## src/rtl/control_unit_p.sv

```systemverilog
// Instruction register plus fetch/decode/execute sequencer with an
// instruction-memory req/vld handshake, run/halt control, an illegal-opcode
// trap and an ALU-completion timeout.
//
// state    | meaning
// ---------+-----------------------------------------------------------
// IDLE     | after reset, waiting for run
// FETCH    | mem_req high, waiting for mem_vld to load the IR
// DECODE   | classify IR, pulse en_pc (or trap on illegal opcode)
// EXEC     | pulse en_group, clear the ALU wait counter
// WAIT_ALU | wait for alu_end, bounded by ALU_TMO cycles
// WB       | one-hot reg_en pulse for the destination register
// HALT     | halted high, waiting for run to resume fetching
// ERROR    | sticky fault, left only through reset
module control_unit_p #(
  parameter int INS_W   = 16,
  parameter int OP_W    = 4,
  parameter int RD_W    = 2,
  parameter int FUNC_W  = 4,
  parameter int ALU_TMO = 15,
  localparam int NREG   = 2 ** RD_W
) (
  input  logic              clk,
  input  logic              rst,
  input  logic              run,
  output logic              mem_req,
  input  logic              mem_vld,
  input  logic [INS_W-1:0]  mem_rdata,
  input  logic              alu_end,
  output logic              en_group,
  output logic              en_pc,
  output logic [1:0]        pc_ctrl,
  output logic [NREG-1:0]   reg_en,
  output logic              alu_in_sel,
  output logic [FUNC_W-1:0] alu_func,
  output logic [INS_W-1:0]  ir_out,
  output logic              halted,
  output logic [1:0]        fault
);

  localparam int CNT_W = $clog2(ALU_TMO + 1);

  typedef enum logic [2:0] {
    S_IDLE, S_FETCH, S_DECODE, S_EXEC, S_WAIT_ALU, S_WB, S_HALT, S_ERROR
  } state_t;

  typedef enum logic [2:0] {
    K_NOP, K_ALU, K_LDI, K_JMP, K_JZ, K_HALT, K_ILL
  } kind_t;

  state_t            state, state_nx;
  kind_t             kind;
  logic [INS_W-1:0]  ir_nx;
  logic [1:0]        fault_nx;
  logic [CNT_W-1:0]  cnt, cnt_nx;
  logic [OP_W-1:0]   op;
  logic [RD_W-1:0]   rd;
  logic              imm_bit;
  logic [FUNC_W-1:0] func_dec;
  logic              sel_dec;

  assign op      = ir_out[INS_W-1 -: OP_W];
  assign rd      = ir_out[INS_W-OP_W-1 -: RD_W];
  assign imm_bit = ir_out[INS_W-OP_W-RD_W-1];

  // Classify the held instruction; opcodes outside the known set trap.
  always_comb begin
    kind = K_ILL;
    if (op == OP_W'(0))       kind = K_NOP;
    else if (op <= OP_W'(9))  kind = K_ALU;
    else if (op == OP_W'(10)) kind = K_LDI;
    else if (op == OP_W'(11)) kind = K_JMP;
    else if (op == OP_W'(12)) kind = K_JZ;
    else if (op == OP_W'(15)) kind = K_HALT;
    func_dec = (kind == K_ALU) ? FUNC_W'(op) : '0;
    sel_dec  = (kind == K_ALU) ? imm_bit : (kind == K_LDI);
  end

  // Next-state and Moore outputs; outputs depend only on state and ir_out.
  always_comb begin
    state_nx   = state;
    ir_nx      = ir_out;
    fault_nx   = fault;
    cnt_nx     = cnt;
    mem_req    = 1'b0;
    en_pc      = 1'b0;
    en_group   = 1'b0;
    pc_ctrl    = 2'b00;
    reg_en     = '0;
    alu_in_sel = 1'b0;
    alu_func   = '0;
    halted     = 1'b0;
    case (state)
      S_IDLE: begin
        if (run) state_nx = S_FETCH;
      end
      S_FETCH: begin
        mem_req = 1'b1;
        if (mem_vld) begin
          ir_nx    = mem_rdata;
          state_nx = S_DECODE;
        end
      end
      S_DECODE: begin
        if (kind == K_ILL) begin
          fault_nx = 2'b01;
          state_nx = S_ERROR;
        end else begin
          en_pc = 1'b1;
          case (kind)
            K_JMP:   pc_ctrl = 2'b10;
            K_JZ:    pc_ctrl = 2'b11;
            default: pc_ctrl = 2'b01;
          endcase
          case (kind)
            K_HALT:       state_nx = S_HALT;
            K_ALU, K_LDI: state_nx = S_EXEC;
            default:      state_nx = S_FETCH;
          endcase
        end
      end
      S_EXEC: begin
        en_group   = 1'b1;
        alu_func   = func_dec;
        alu_in_sel = sel_dec;
        cnt_nx     = '0;
        state_nx   = S_WAIT_ALU;
      end
      S_WAIT_ALU: begin
        alu_func   = func_dec;
        alu_in_sel = sel_dec;
        // cnt counts completed wait cycles, so cnt == ALU_TMO-1 is the last one.
        if (alu_end) begin
          state_nx = S_WB;
        end else if (cnt == CNT_W'(ALU_TMO - 1)) begin
          fault_nx = 2'b10;
          state_nx = S_ERROR;
        end else begin
          cnt_nx = cnt + 1'b1;
        end
      end
      S_WB: begin
        alu_func   = func_dec;
        alu_in_sel = sel_dec;
        reg_en     = NREG'(1) << rd;
        state_nx   = S_FETCH;
      end
      S_HALT: begin
        halted = 1'b1;
        if (run) state_nx = S_FETCH;
      end
      S_ERROR: begin
        state_nx = S_ERROR;
      end
      default: state_nx = S_IDLE;
    endcase
  end

  // State, instruction register, sticky fault and wait counter.
  always_ff @(posedge clk or negedge rst) begin
    if (!rst) begin
      state  <= S_IDLE;
      ir_out <= '0;
      fault  <= 2'b00;
      cnt    <= '0;
    end else begin
      state  <= state_nx;
      ir_out <= ir_nx;
      fault  <= fault_nx;
      cnt    <= cnt_nx;
    end
  end

endmodule

```

## config.mk

```make
export PLATFORM = asap7
export DESIGN_NAME = control_unit_p
export DESIGN_NICKNAME = d
export VERILOG_FILES = /design/src/rtl/control_unit_p.sv
export SDC_FILE = /design/constraint.sdc
export NUM_CORES = 1
export LEC_CHECK = 0
export BUFFER_PORTS_ARGS = -buffer_cell BUFx4_ASAP7_75t_R
export CAP_MARGIN = 5
export CORE_MARGIN = 1
export CORE_UTILIZATION = 34
export CORNER = TC
export CTS_CLUSTER_SIZE = 20
export DETAILED_ROUTE_END_ITERATION = 12
export HOLD_SLACK_MARGIN = 10.0
export SLEW_MARGIN = 20
export SYNTH_ARGS = -nofsm -noshare
export SYNTH_HDL_FRONTEND = slang
export SYNTH_SLANG_ARGS = --single-unit
```

## constraint.sdc

```tcl
# times in ps, capacitances in fF
create_clock -name clk -period 365 [get_ports clk]
set_input_delay 36.5 -clock clk [delete_from_list [all_inputs] [get_ports clk]]
set_output_delay 36.5 -clock clk [all_outputs]
set_load 1 [all_outputs]
```

## asap7_excerpts/config.mk

```make
# From asap7/config.mk (excerpt)
# A value set with ?= is a default, which the design's own settings replace.
export DONT_USE_CELLS          = *x1p*_ASAP7* *xp*_ASAP7*
export DONT_USE_CELLS          += SDF* ICG*
export IO_PLACER_H             ?= M4
export IO_PLACER_V             ?= M5
export MIN_ROUTING_LAYER       ?= M2
export MIN_CLK_ROUTING_LAYER   ?= M4
export MAX_ROUTING_LAYER       ?= M7
```

## asap7_excerpts/tech.lef

```lef
# From asap7/lef/asap7_tech_1x_201209.lef (excerpt)
LAYER M1
  TYPE ROUTING ;
  DIRECTION VERTICAL ;
  PITCH 0.036 ;
  WIDTH 0.018 ;
END M1
LAYER M2
  TYPE ROUTING ;
  DIRECTION HORIZONTAL ;
  WIDTH 0.018 ;
  PITCH 0.045 0.036 ;
END M2
LAYER M3
  TYPE ROUTING ;
  DIRECTION VERTICAL ;
  PITCH 0.036 ;
  WIDTH 0.018 ;
END M3
LAYER M4
  TYPE ROUTING ;
  DIRECTION HORIZONTAL ;
  PITCH 0.048 ;
  WIDTH 0.024 ;
END M4
LAYER M5
  TYPE ROUTING ;
  DIRECTION VERTICAL ;
  PITCH 0.048 ;
  WIDTH 0.024 ;
END M5
LAYER M6
  TYPE ROUTING ;
  DIRECTION HORIZONTAL ;
  PITCH 0.064 ;
  WIDTH 0.032 ;
END M6
LAYER M7
  TYPE ROUTING ;
  DIRECTION VERTICAL ;
  PITCH 0.064 ;
  WIDTH 0.032 ;
  TYPE ROUTING ;
  DIRECTION VERTICAL ;
END M7
# From asap7/lef/asap7sc7p5t_28_R_1x_220121a.lef (excerpt)
SITE asap7sc7p5t
  CLASS CORE ;
  SIZE 0.054 BY 0.270 ;
END asap7sc7p5t
```

## asap7_excerpts/setRC.tcl

```tcl
# From asap7/setRC.tcl (excerpt)
# kohm/um and fF/um, for estimates until the routed wires are extracted.
set_layer_rc -layer M2 -resistance 4.62311E-02 -capacitance 1.84542E-01
set_layer_rc -layer M3 -resistance 3.63251E-02 -capacitance 1.53955E-01
set_layer_rc -layer M4 -resistance 2.03083E-02 -capacitance 1.89434E-01
set_layer_rc -layer M5 -resistance 1.93005E-02 -capacitance 1.71593E-01
set_layer_rc -layer M6 -resistance 1.18619E-02 -capacitance 1.76146E-01
set_layer_rc -layer M7 -resistance 1.25311E-02 -capacitance 1.47030E-01
set_wire_rc -signal -resistance 3.23151E-02 -capacitance 1.73323E-01
set_wire_rc -clock -resistance 5.13971E-02 -capacitance 1.44549E-01
```

## asap7_excerpts/cells.lib

```liberty
/* Parts of the Liberty data used for synthesis and timing (excerpt, values as in the source).
   Cells: for some kinds of gate, the type with the most total area after synthesis (run 1). It also
   covers part of the worst setup path after synthesis (run 1). Some of that path's arcs have their
   delay table, in full. All files have the units and conditions of the first. Everything else is
   left out. */
/* asap7/lib/NLDM/asap7sc7p5t_AO_RVT_TT_nldm_211120.lib.gz */
library (asap7sc7p5t_AO_RVT_TT_nldm_211120) {
  delay_model : table_lookup;
  capacitive_load_unit (1,ff);
  leakage_power_unit : "1pW";
  time_unit : "1ps";
  voltage_unit : "1V";
  nom_temperature : 25;
  nom_voltage : 0.7;
  operating_conditions (PVT_0P7V_25C) {
    process : 1;
    temperature : 25;
    voltage : 0.7;
  }
  cell (AO21x2_ASAP7_75t_R) {
    area : 0.10206;
    leakage_power () {
      value : 173.034;
    }
    pin (Y) {
      direction : output;
      function : "(A1 * A2) + (B)";
    }
    pin (A1) {
      direction : input;
      capacitance : 0.556339;
    }
    pin (A2) {
      direction : input;
      capacitance : 0.5718;
    }
    pin (B) {
      direction : input;
      capacitance : 0.572446;
    }
  }
}
/* asap7/lib/NLDM/asap7sc7p5t_INVBUF_RVT_TT_nldm_220122.lib.gz */
library (asap7sc7p5t_INVBUF_RVT_TT_nldm_211120) {
  cell (INVx1_ASAP7_75t_R) {
    area : 0.04374;
    leakage_power () {
      value : 51.1588;
    }
    pin (Y) {
      direction : output;
      function : "!A";
    }
    pin (A) {
      direction : input;
      capacitance : 0.619928;
    }
  }
}
/* asap7/lib/NLDM/asap7sc7p5t_SEQ_RVT_TT_nldm_220123.lib */
library (asap7sc7p5t_SEQ_RVT_TT_nldm_220123) {
  lu_table_template (delay_template_7x7) {
    variable_1 : input_net_transition;
    variable_2 : total_output_net_capacitance;
  }
  cell (DFFASRHQNx1_ASAP7_75t_R) {
    area : 0.37908;
    leakage_power () {
      value : 288.555;
    }
    pin (QN) {
      direction : output;
      function : "IQN";
      timing () {
        related_pin : "CLK";
        timing_sense : non_unate;
        timing_type : rising_edge;
        cell_fall (delay_template_7x7) {
          index_1 ("5, 10, 20, 40, 80, 160, 320");
          index_2 ("0.72, 1.44, 2.88, 5.76, 11.52, 23.04, 46.08");
          values ( \
            "52.3163, 58.133, 67.2161, 80.6453, 102.26, 141.037, 216.121", \
            "54.0278, 59.8579, 68.9454, 82.3745, 103.994, 142.767, 217.848", \
            "57.3852, 63.2169, 72.3062, 85.7377, 107.359, 146.133, 221.215", \
            "63.0432, 68.8819, 77.9739, 91.4094, 113.046, 151.79, 226.828", \
            "71.2421, 77.1001, 86.1947, 99.6339, 121.274, 160.028, 235.072", \
            "82.509, 88.3227, 97.4044, 110.844, 132.466, 171.227, 246.26", \
            "97.6352, 103.419, 112.47, 125.896, 147.549, 186.348, 261.403" \
          );
        }
      }
    }
    pin (CLK) {
      direction : input;
      capacitance : 0.462899;
    }
    pin (D) {
      direction : input;
      capacitance : 0.561679;
    }
    pin (RESETN) {
      direction : input;
      capacitance : 0.73979;
    }
    pin (SETN) {
      direction : input;
      capacitance : 1.07945;
    }
    ff (IQN,IQNN) {
      clear : "!SETN";
      clocked_on : "CLK";
      next_state : "!D";
      preset : "!RESETN";
    }
  }
}
/* asap7/lib/NLDM/asap7sc7p5t_SIMPLE_RVT_TT_nldm_211120.lib.gz */
library (asap7sc7p5t_SIMPLE_RVT_TT_nldm_211120) {
  lu_table_template (delay_template_7x7_x1) {
    variable_1 : input_net_transition;
    variable_2 : total_output_net_capacitance;
  }
  cell (AND3x1_ASAP7_75t_R) {
    area : 0.08748;
    leakage_power () {
      value : 100.76;
    }
    pin (Y) {
      direction : output;
      function : "(A * B * C)";
    }
    pin (A) {
      direction : input;
      capacitance : 0.589755;
    }
    pin (B) {
      direction : input;
      capacitance : 0.553015;
    }
    pin (C) {
      direction : input;
      capacitance : 0.55229;
    }
  }
  cell (AND4x1_ASAP7_75t_R) {
    area : 0.10206;
    pin (Y) {
      direction : output;
      function : "(A * B * C * D)";
      timing () {
        related_pin : "D";
        timing_sense : positive_unate;
        timing_type : combinational;
        cell_rise (delay_template_7x7_x1) {
          index_1 ("5, 10, 20, 40, 80, 160, 320");
          index_2 ("0.72, 1.44, 2.88, 5.76, 11.52, 23.04, 46.08");
          values ( \
            "29.5886, 33.749, 40.7354, 53.0173, 76.1411, 121.677, 212.504", \
            "30.4969, 34.6569, 41.6379, 53.9234, 77.0467, 122.586, 213.414", \
            "32.0554, 36.2086, 43.1849, 55.4628, 78.6047, 124.145, 214.974", \
            "34.6562, 38.8643, 45.865, 58.1706, 81.3226, 126.866, 217.701", \
            "38.5655, 42.8539, 50.0161, 62.5208, 85.8363, 131.424, 222.226", \
            "44.3207, 48.7929, 56.1568, 68.806, 92.2608, 138.17, 229.015", \
            "52.2976, 57.1565, 64.9363, 77.9742, 101.703, 147.589, 238.849" \
          );
        }
      }
    }
    pin (A) {
      direction : input;
      capacitance : 0.59462;
    }
    pin (B) {
      direction : input;
      capacitance : 0.552521;
    }
    pin (C) {
      direction : input;
      capacitance : 0.549304;
    }
    pin (D) {
      direction : input;
      capacitance : 0.567779;
    }
  }
  cell (NOR2x1_ASAP7_75t_R) {
    area : 0.08748;
    leakage_power () {
      value : 82.0628;
    }
    pin (Y) {
      direction : output;
      function : "(!A * !B)";
    }
    pin (A) {
      direction : input;
      capacitance : 1.00136;
    }
    pin (B) {
      direction : input;
      capacitance : 1.01718;
    }
  }
  cell (OR3x1_ASAP7_75t_R) {
    area : 0.08748;
    pin (Y) {
      direction : output;
      function : "(A) + (B) + (C)";
      timing () {
        related_pin : "B";
        timing_sense : positive_unate;
        timing_type : combinational;
        cell_fall (delay_template_7x7_x1) {
          index_1 ("5, 10, 20, 40, 80, 160, 320");
          index_2 ("0.72, 1.44, 2.88, 5.76, 11.52, 23.04, 46.08");
          values ( \
            "27.4302, 31.0292, 36.947, 47.2419, 66.3424, 103.807, 178.462", \
            "28.5706, 32.1562, 38.094, 48.3869, 67.5059, 104.964, 179.622", \
            "30.9661, 34.5532, 40.4876, 50.7821, 69.9154, 107.366, 182.025", \
            "35.4464, 39.0772, 45.0603, 55.3883, 74.5117, 111.955, 186.613", \
            "42.1911, 46.0072, 52.2006, 62.8343, 82.1971, 119.682, 194.327", \
            "52.2049, 56.285, 62.7755, 73.5906, 93.0974, 131.046, 205.641", \
            "67.7803, 72.1708, 79.2073, 90.3937, 110.074, 147.822, 223.104" \
          );
        }
      }
    }
    pin (A) {
      direction : input;
      capacitance : 0.591509;
    }
    pin (B) {
      direction : input;
      capacitance : 0.553062;
    }
    pin (C) {
      direction : input;
      capacitance : 0.553348;
    }
  }
}
```

* Use of the excerpt's cells after synthesis (run 1)
** Instances and area
- DFFASRHQNx1 :: count 25, total area 9.477 um^2
- NOR2x1 :: count 18, total area 1.575 um^2
- INVx1 :: count 28, total area 1.225 um^2
- AND3x1 :: count 13, total area 1.137 um^2
- AO21x2 :: count 10, total area 1.021 um^2
- OR3x1 :: count 8, total area 0.700 um^2
- AND4x1 :: count 4, total area 0.408 um^2
- other types (29) :: count 66, total area 7.392 um^2
- all cells :: count 172, total area 22.934 um^2

* Cell delays on the worst setup path before layout (run 1)
No wires, ideal clock.
** Launch
- Path kind :: reg-to-output
- Launch clock arrival :: 0.0 ps
** Arcs
- DFFASRHQNx1 :: pins CLK -> QN, edges rise -> fall, input transition 0.0 ps, load capacitance 4.67 fF, arc delay 73.8 ps, arrival at the output 73.8 ps
- BUFx3 :: pins A -> Y, edges fall -> fall, input transition 49.5 ps, load capacitance 6.96 fF, arc delay 38.0 ps, arrival at the output 111.8 ps
- OR3x1 :: pins B -> Y, edges fall -> fall, input transition 21.2 ps, load capacitance 3.63 fF, arc delay 43.4 ps, arrival at the output 155.2 ps
- OAI21x1 :: pins B -> Y, edges fall -> rise, input transition 31.1 ps, load capacitance 2.81 fF, arc delay 18.8 ps, arrival at the output 174.0 ps
- AND4x1 :: pins D -> Y, edges rise -> rise, input transition 33.6 ps, load capacitance 1.00 fF, arc delay 35.4 ps, arrival at the output 209.5 ps
** End of the path
- Arrival :: 209.5 ps
- Required time :: 328.5 ps
- Path slack :: 119.0 ps

==> results of run 1 <==
-- metrics by stage --
step                      cells  setup WS, ps  hold WS (ps)  power, mW  utilization
after floorplan             196           119          15.3      0.411            -
after global placement      301          77.0          50.3      0.489        0.457
after detailed placement    301          71.7          50.2      0.490        0.457
after CTS                   323          17.2          15.0      0.528        0.481
after global routing        323          6.86          15.0      0.548        0.481
final                       323          17.8          15.5      0.525        0.481
-- cell families after synthesis --
kind of cell,Yosys count
compound gates,42
xor+xnor,3
buf+inv,40
flops,25
other cells,1
simple gates,61
-- layout make-up --
type,count,area (sq um)
Multi-Input combinational cell,106,10.9
Tap cell,60,1.75
Sequential cell,25,9.48
Clock buffer,4,0.292
Fill cell,379,34.3
Inverter,30,1.40
Tie cell,25,1.09
Timing Repair Buffer,73,6.90
-- power by group --
part	switching, mW	total, mW	leakage [nW]	internal (mW)
registers	0.0546	0.178	4.21	0.124
clock network	0.0248	0.0360	0.273	0.0112
logic	0.131	0.311	19.2	0.180
-- tightest hold or removal path, delay by kind of cell --
kind / cells / cell delay, ps
AND/OR/NAND/NOR: 1 / 20
buffers and inverters: 1 / 21
AO/OA/AOI/OAI: 1 / 10
-- layer usage --
layer | up-vias | wire length (um)
M7 | - | 0
M6 | 0 | 0
M5 | 0 | 21
M4 | 26 | 54
M3 | 103 | 219
M2 | 956 | 186
M1 | 735 | -
-- sequential cells by signal, summed over array words and instances, names as in the netlist --
name / cells
cnt: 4
fault: 2
state: 3
ir_out: 16
-- cells in the final DEF (no fill, tap or decap), types with 5 or more instances in the layout --
| master | n |
|---|---|
| BUFx4 | 53 |
| INVx1 | 28 |
| DFFASRHQNx1 | 25 |
| TIEHIx1 | 25 |
| BUFx2 | 22 |
| NOR2x1 | 18 |
| AND3x1 | 13 |
| AO21x1 | 11 |
| AO21x2 | 10 |
| OR3x1 | 8 |
| OR4x1 | 5 |
-- final timing paths --
check,from,end,slack (ps),depth (start not counted)
max reg2reg,state[0],ir_out[8],65,3
max,state[0],alu_func[3],18,4
min reg2reg,fault[1],fault[1],63,1
min in group asynchronous,rst,cnt[2],31,3
max in group asynchronous,rst,ir_out[2],305,3
min,alu_end,fault[1],16,3
-- timing repair --
item                                   in CTS  in global routing
hold buffers                               18                  0
gates resized for setup                     0                  0
endpoints found under the hold margin      41                  0
==> run metrics, run 1 <==
Final Cell Area=around 32 sq um; core area=roughly 66 sq um; M2 global-route usage=0.132; Mapped Area=22.9 sq um; Total Die Area=104 sq um; Die Y=10.2 um; worst path bufs/invs=1; CP top delay family=flip-flops; synth top area cells=DFFASRHQNx1, NOR2x1, INVx1; Ports=54; fin nets=between 200 and 300; Power Density=~17,000 nW/um^2; Cell Chain, Critical Path=OR3x1 > OAI21x1 > AND4x1 > BUFx4; xor/xnor share of the synthesized area=0.0210; CTS Buf Count=3; clock slew at reported path FFs=between 40 and 50 ps; Adder-Cell Fraction of Synth Area=0; buffers inserted during post-CTS setup optimization=0; Hold Violations, Final=0; Setup violations, final=0; GP Congestion=0.533; DRT antenna net count=0; Ys Warns=1; Max stage delay on crit path=approximately 110 ps; largest net degree at the start of global routing=33; setup TNS=0 ps; M3 Use GR=0.107; Post-synth ARST share=1.00; syn avg cell area=0.133 sq um; share of layout cells above drive strength 1=0.414; post-synthesis compound-gate area fraction=0.204; Hold Path Class=input pin to flop; M4 Use GR=0.0345; fin crit period=about 350 ps; final WL=between 400 and 500 um; H-tree depth=1; Leak Pwr=around 24 nW; routed vias=roughly 1,800; Cell Rows=30; worst clock skew=around 4.8 ps; Main synth FF type=DFFASRHQNx1; Tcrit/Tclk final=0.951; ant diodes=0; Slew Limit Fails=0; IR drop worst, VDD=2.81 mV; Slowest-stage cell, CP=DFFASRHQNx1; number of global-route vias before repair=approximately 1,700; Slew @ Worst Pin=around 150 ps; post-synthesis simple-gate area fraction=0.249; drt first pass iters=4; vias per inst=between 5 and 6; Critical Path End Type=output port; post-synthesis register bit count=25; critical path peak fanout=10; Port Buffer Count=between 50 and 60; leading area contributor after synthesis=DFFASRHQNx1; clk buf depth=2; routed len/inst=approximately 1.5 um; CTS Sinks=25; fmax=2.88 GHz; outcome=finished clean; die extent in x=about 10 um; busiest grt layer=M2; synth cell count leaders=INVx1, DFFASRHQNx1, NOR2x1; Detailed Place HPWL=about 360 um; proportion of synthesized chip area in sequential cells=0.413; Overflow after GRT=0; RSZ-0062 raised after global routing=no; count of cell types in the netlist=36; CP Class=flop to output port; Data arrival, critical path=slightly above 300 ps; post-synth top area share=0.413; Worst setup SP type=flop; Syn Inst Count=about 170; first-pass GRT wire length=around 780 um; MaxCap Viol Count=0; DRC Markers=0; Syn-to-layout area delta=38.5%; Iteration-0 DRC Markers=6; clock tree root buffer cell=BUFx2; Initial Util=0.347; most numerous cell in the Yosys netlist=INVx1; area post-placement=slightly above 30 sq um; normalized max-slew margin=0.541; GRT Util Overall=0.0592; Clk Latency, worst-skew pair=around 51 ps; Worst EP required=around 330 ps; largest family of logic cells by synthesized area=simple AND/OR/NAND/NOR gates; CTS tree=built
Power figures use the tool's default switching activity.
==> run 2, diff against run 1 <==
CORE_ASPECT_RATIO = 1.2   (was not set)
CTS_CLUSTER_SIZE = not set   (was 20)
==> run 2 against run 1 <==
Effect of this change:
- clock skew fell by 0.21 ps
- combinational power barely moved
- total power down 0.12%
- count of clock-buffer cells in the layout stayed put
- first-iteration DRC count grew to 4.5 times the previous value
- fmax is 0.35% lower
- register-to-register slack improved by 5 ps
- non-clock buffer count is the same
- via count increased by 2.8%
- largest cell class unchanged
- largest power group unchanged
- highest routed layer unchanged
==> run metrics, run 2 (same netlist as run 1, synthesis figures left out) <==
normalized max-slew margin=0.546 (was 0.541); Worst EP required=329 ps (about the same); worst clock skew=4.58 ps (was 4.79 ps); Overflow after GRT=0 (unchanged); Slew @ Worst Pin=145 ps (was 147 ps); Hold Path Class=input pin to flop (unchanged); Slew Limit Fails=0 (unchanged); share of layout cells above drive strength 1=0.414 (unchanged); clock slew at reported path FFs=43 ps (about the same); Reg with most FFs=ir_out (unchanged); H-tree depth=1 (unchanged); area post-placement=30.3 sq um (was 30.2 sq um); Syn-to-layout area delta=39.3% (was 38.5%); Min-Delay Path Depth=3 (unchanged); Min Hold Slack=16.0 ps (was 15.5 ps); most frequent cells in the layout=BUFx4, INVx1, DFFASRHQNx1, TIEHIx1, BUFx2 (unchanged); Initial Util=0.345 (was 0.347); Inst Count DP=307 (was 301); fin crit period=348 ps (was 347 ps); routed vias=1,871 (was 1,820); Total Die Area=104 sq um (about the same); outcome=finished clean (unchanged); pre-CTS WS=74.1 ps (was 71.7 ps); Tcrit/Tclk final=0.955 (was 0.951); GRT Util Overall=0.0562 (was 0.0592); most common cell after layout, fill and taps aside=BUFx4 (unchanged); first-pass GRT wire length=772 um (was 781 um); Cell Rows=33 (was 30); largest net degree at the start of global routing=33 (unchanged); max FFs per register=16 (unchanged); Data arrival, critical path=312 ps (was 311 ps); Clk Latency, worst-skew pair=50 ps (was 51 ps); biggest regs=ir_out x16, cnt x4, state x3 (unchanged); Leak Pwr=23.7 nW (about the same); DRC Markers=0 (unchanged); routed len/inst=1.41 um (was 1.49 um); R2R setup slack=70 ps (was 65 ps); Layout Utilization=0.481 (about the same); setup TNS=0 ps (unchanged); Critical Path End Type=output port (unchanged); CTS tree=built (unchanged); Ports=54 (unchanged); CP Class=flop to output port (unchanged); DRT antenna net count=0 (unchanged); clock tree root buffer cell=BUFx2 (unchanged); total power=0.525 mW (about the same); fmax=2.87 GHz (was 2.88 GHz); RSZ-0062 raised after global routing=no (unchanged); R2R depth=2 (was 3); Detailed Place HPWL=349 um (was 360 um); setup ws final=16.6 ps (was 17.8 ps); critical path peak fanout=14 (was 10); Iteration-0 DRC Markers=27 (was 6); Power Density=16,400 nW/um^2 (was 16,500 nW/um^2); die extent in x=9.50 um (was 10.2 um); number of global-route vias before repair=1,739 (was 1,698); fin nets=285 (unchanged); clk buf depth=2 (unchanged); Setup violations, final=0 (unchanged); Final Cell Area=31.9 sq um (was 31.8 sq um); core area=66.4 sq um (was 66.0 sq um); drt first pass iters=3 (was 4); MaxCap Viol Count=0 (unchanged); ant diodes=0 (unchanged); GP Congestion=0.527 (was 0.533); final WL=465 um (was 482 um); CTS Sinks=25 (unchanged); IR drop worst, VDD=3.04 mV (was 2.81 mV); Hold Violations, Final=0 (unchanged); Post-Layout Cell Count=329 (was 323); CTS Buf Count=3 (unchanged); Port Buffer Count=53 (unchanged); Worst setup SP type=flop (unchanged); vias per inst=5.69 (was 5.63); Die Y=11.0 um (was 10.2 um)
run 2: layout make-up:
class	count	area [sq um]
Clock buffer	4	0.292
Multi-Input combinational cell	106	10.9
Tie cell	25	1.09
Fill cell	351	34.5
Timing Repair Buffer	73	6.90
Inverter	30	1.40
Sequential cell	25	9.48
Tap cell	66	1.92
run 2: routing by layer:
layer | up-vias | wire, um | track usage
M3 | 112 | 222 | 0.106
M4 | 32 | 42 | 0.0239
M2 | 992 | 174 | 0.125
M5 | 0 | 25 | 0.0224
M6 | 0 | 0 | 0
M7 | - | 0 | 0
M1 | 735 | - | -
run 2: report_power, final:
| part | leakage (nW) | internal (mW) | switching (mW) |
|---|---|---|---|
| Sequential | 4.21 | 0.124 | 0.0539 |
| Clock | 0.273 | 0.0112 | 0.0244 |
| Combinational | 19.2 | 0.180 | 0.132 |
| Total | 23.7 | 0.315 | 0.210 |
run 2: path summary, 6_finish.rpt:
| check | endpoint | from |
|---|---|---|
| worst min register to register | fault[1] | fault[1] |
| min in group asynchronous | cnt[2] | rst |
| worst min-delay path | fault[1] | alu_end |
| max in group asynchronous | state[1] | rst |
| worst max-delay path | alu_func[3] | state[1] |
| worst max register to register | ir_out[0] | state[1] |
run 2: critical path, cell delays in order (launching register included):
cell and delay (ps):
DFFASRHQNx1 116, OR3x1 62, OAI21x1 24, AND4x1 34
BUFx4 25
run 2: timing repair:
item | 4_1_cts | 5_1_grt
resized for setup | 0 | 0
hold endpoints to repair | 41 | 0
setup buffers | 0 | 0
hold buffers | 18 | 0
==> run 3, diff against run 2 <==
BUFFER_PORTS_ARGS = -buffer_cell BUFx2_ASAP7_75t_R   (was -buffer_cell BUFx4_ASAP7_75t_R)
CTS_BUF_LIST = BUFx4_ASAP7_75t_R BUFx8_ASAP7_75t_R   (was not set)
==> run 3 against run 2 <==
Effect of this change:
- hold slack worse by 7.1 ps
- final area is 5.0% lower
- sequential power is 3% higher
- final cell count is 0.61% lower
- critical path depth stayed put
- wire length is 0.43% higher
- combinational power is 11% lower
- global-route usage is 0.061 points higher
- count of clock-buffer cells in the layout stayed put
- largest power group unchanged
==> run metrics, run 3 (same netlist as run 1, synthesis figures left out) <==
Syn-to-layout area delta=32.4% (was 39.3%); Detailed Place HPWL=351 um (was 349 um); M3 WL=217 um (was 222 um); GRT Util Overall=0.0568 (was 0.0562); CTS Sinks=25 (unchanged); Initial Util=0.345 (unchanged); outcome=finished clean (unchanged); worst path bufs/invs=1 (unchanged); Cell Chain, Critical Path=OR3x1 > OAI21x1 > AND4x1 > BUFx2 (was OR3x1 > OAI21x1 > AND4x1 > BUFx4); setup ws final=23.8 ps (was 16.6 ps); R2R setup slack=72 ps (was 70 ps); Max stage delay on crit path=111 ps (was 116 ps); cell depth of the worst setup path=4 (unchanged); Critical Path End Type=output port (unchanged); WL M2=183 um (was 174 um); clock slew at reported path FFs=26 ps (was 43 ps); DRC Markers=0 (unchanged); DRT antenna net count=0 (unchanged); Worst setup SP type=flop (unchanged); CP top delay family=flip-flops (unchanged); Slew @ Worst Pin=141 ps (was 145 ps); Reg with most FFs=ir_out (unchanged); share of layout cells above drive strength 1=0.410 (was 0.414); final WL=467 um (was 465 um); pre-CTS WS=73.8 ps (was 74.1 ps); largest net degree at the start of global routing=33 (unchanged); H-tree depth=1 (unchanged); max FFs per register=16 (unchanged); number of global-route vias before repair=1,800 (was 1,739); clk buf depth=2 (unchanged); Total Die Area=104 sq um (unchanged); ant diodes=0 (unchanged); Clk Latency, worst-skew pair=54 ps (was 50 ps); Overflow after GRT=0 (unchanged); R2R depth=4 (was 2); Ports=54 (unchanged); first-pass GRT wire length=775 um (was 772 um); CTS Buf Count=3 (unchanged); normalized max-slew margin=0.558 (was 0.546); CTS tree=built (unchanged); core area=66.4 sq um (unchanged); Port Buffer Count=53 (unchanged); routed vias=1,855 (was 1,871); DR WL M4=40 um (was 42 um); Fillers=381 (was 351); fmax=2.93 GHz (was 2.87 GHz); Data arrival, critical path=305 ps (was 312 ps); GP Congestion=0.532 (was 0.527); critical path peak fanout=14 (unchanged); FF-to-FF Start=state[0] (was state[1]); Slowest-stage cell, CP=DFFASRHQNx1 (unchanged); Die Y=11.0 um (unchanged); Power Density=16,600 nW/um^2 (was 16,400 nW/um^2); drt first pass iters=3 (unchanged); Iteration-0 DRC Markers=32 (was 27); die extent in x=9.50 um (unchanged); Cell Rows=33 (unchanged); biggest regs=ir_out x16, cnt x4, state x3 (unchanged); RR Endpoint=ir_out[7] (was ir_out[0]); Layout Utilization=0.457 (was 0.481); routed len/inst=1.43 um (was 1.41 um); worst clock skew=2.78 ps (was 4.58 ps); vias per inst=5.67 (was 5.69); Leak Pwr=20.4 nW (was 23.7 nW); Tcrit/Tclk final=0.935 (was 0.955); fin crit period=341 ps (was 348 ps); MaxCap Viol Count=0 (unchanged); setup TNS=0 ps (unchanged); total power=0.505 mW (was 0.525 mW); Setup violations, final=0 (unchanged); most common cell after layout, fill and taps aside=BUFx2 (was BUFx4); Min Hold Slack=8.94 ps (was 16.0 ps); fin nets=283 (was 285); clock tree root buffer cell=BUFx4 (was BUFx2); Hold Violations, Final=0 (unchanged); Worst EP required=329 ps (about the same); CP Class=flop to output port (unchanged); Hold Path Class=input pin to async pin (was input pin to flop); RSZ-0062 raised after global routing=no (unchanged); most frequent cells in the layout=BUFx2, INVx1, DFFASRHQNx1, TIEHIx1, NOR2x1 (was BUFx4, INVx1, DFFASRHQNx1, TIEHIx1, BUFx2); IR drop worst, VDD=3.04 mV (about the same); Slew Limit Fails=0 (unchanged)
[run 3: metal layers]
layer,up-vias,GRT usage,part of all wire
M4,32,0.0231,0.086
M5,0,0.0228,0.054
M6,0,0,0
M3,94,0.109,0.46
M2,998,0.125,0.39
M1,731,-,-
M7,-,0,0
[run 3: where the power goes]
group | internal, mW | total, mW | leakage, nW | switching [mW]
logic | 0.151 | 0.277 | 15.7 | 0.127
clock network | 0.0198 | 0.0444 | 0.477 | 0.0246
registers | 0.124 | 0.183 | 4.21 | 0.0589
[run 3: worst max-delay path by stage]
stage             start          end  slack (ps)
2_1_floorplan  state[1]  alu_func[3]         119
3_3_place_gp   state[0]    ir_out[0]          76
3_5_place_dp   state[0]    ir_out[9]          74
4_1_cts        state[1]  alu_func[3]          22
5_1_grt        state[1]  alu_func[3]          11
6_report       state[1]  alu_func[3]          24
[run 3: metrics by stage]
step / area (sq um) / cells
floorplan: 24.0 / 196
global route: 30.4 / 327
global placement: 28.7 / 306
finish: 30.4 / 327
detailed placement: 28.7 / 306
CTS: 30.4 / 327
[run 3: area by class of cell]
class | instances | area, sq um | share of cell area
well taps | 66 | 1.92 | 0.0634
clock buffers | 4 | 0.408 | 0.0134
flip-flops and latches | 25 | 9.48 | 0.312
inverters | 30 | 1.40 | 0.0461
multi-input cells | 106 | 10.9 | 0.358
repair buffers | 71 | 5.19 | 0.171
tie cells | 25 | 1.09 | 0.0360
[run 3: worst register-to-register path, delay by kind of cell, from the launching register on]
kind                   cells  stage delay [ps]
flip-flops                 1              108
AND/OR/NAND/NOR            2              127
buffers and inverters      1               26
AO/OA/AOI/OAI              1               29
[run 3: what timing repair did]
item | CTS | global route
endpoints found under the hold margin | 41 | 0
hold buffers | 17 | 0
resized for setup | 0 | 0
setup buffers | 0 | 0
setup endpoints to repair | 0 | 0
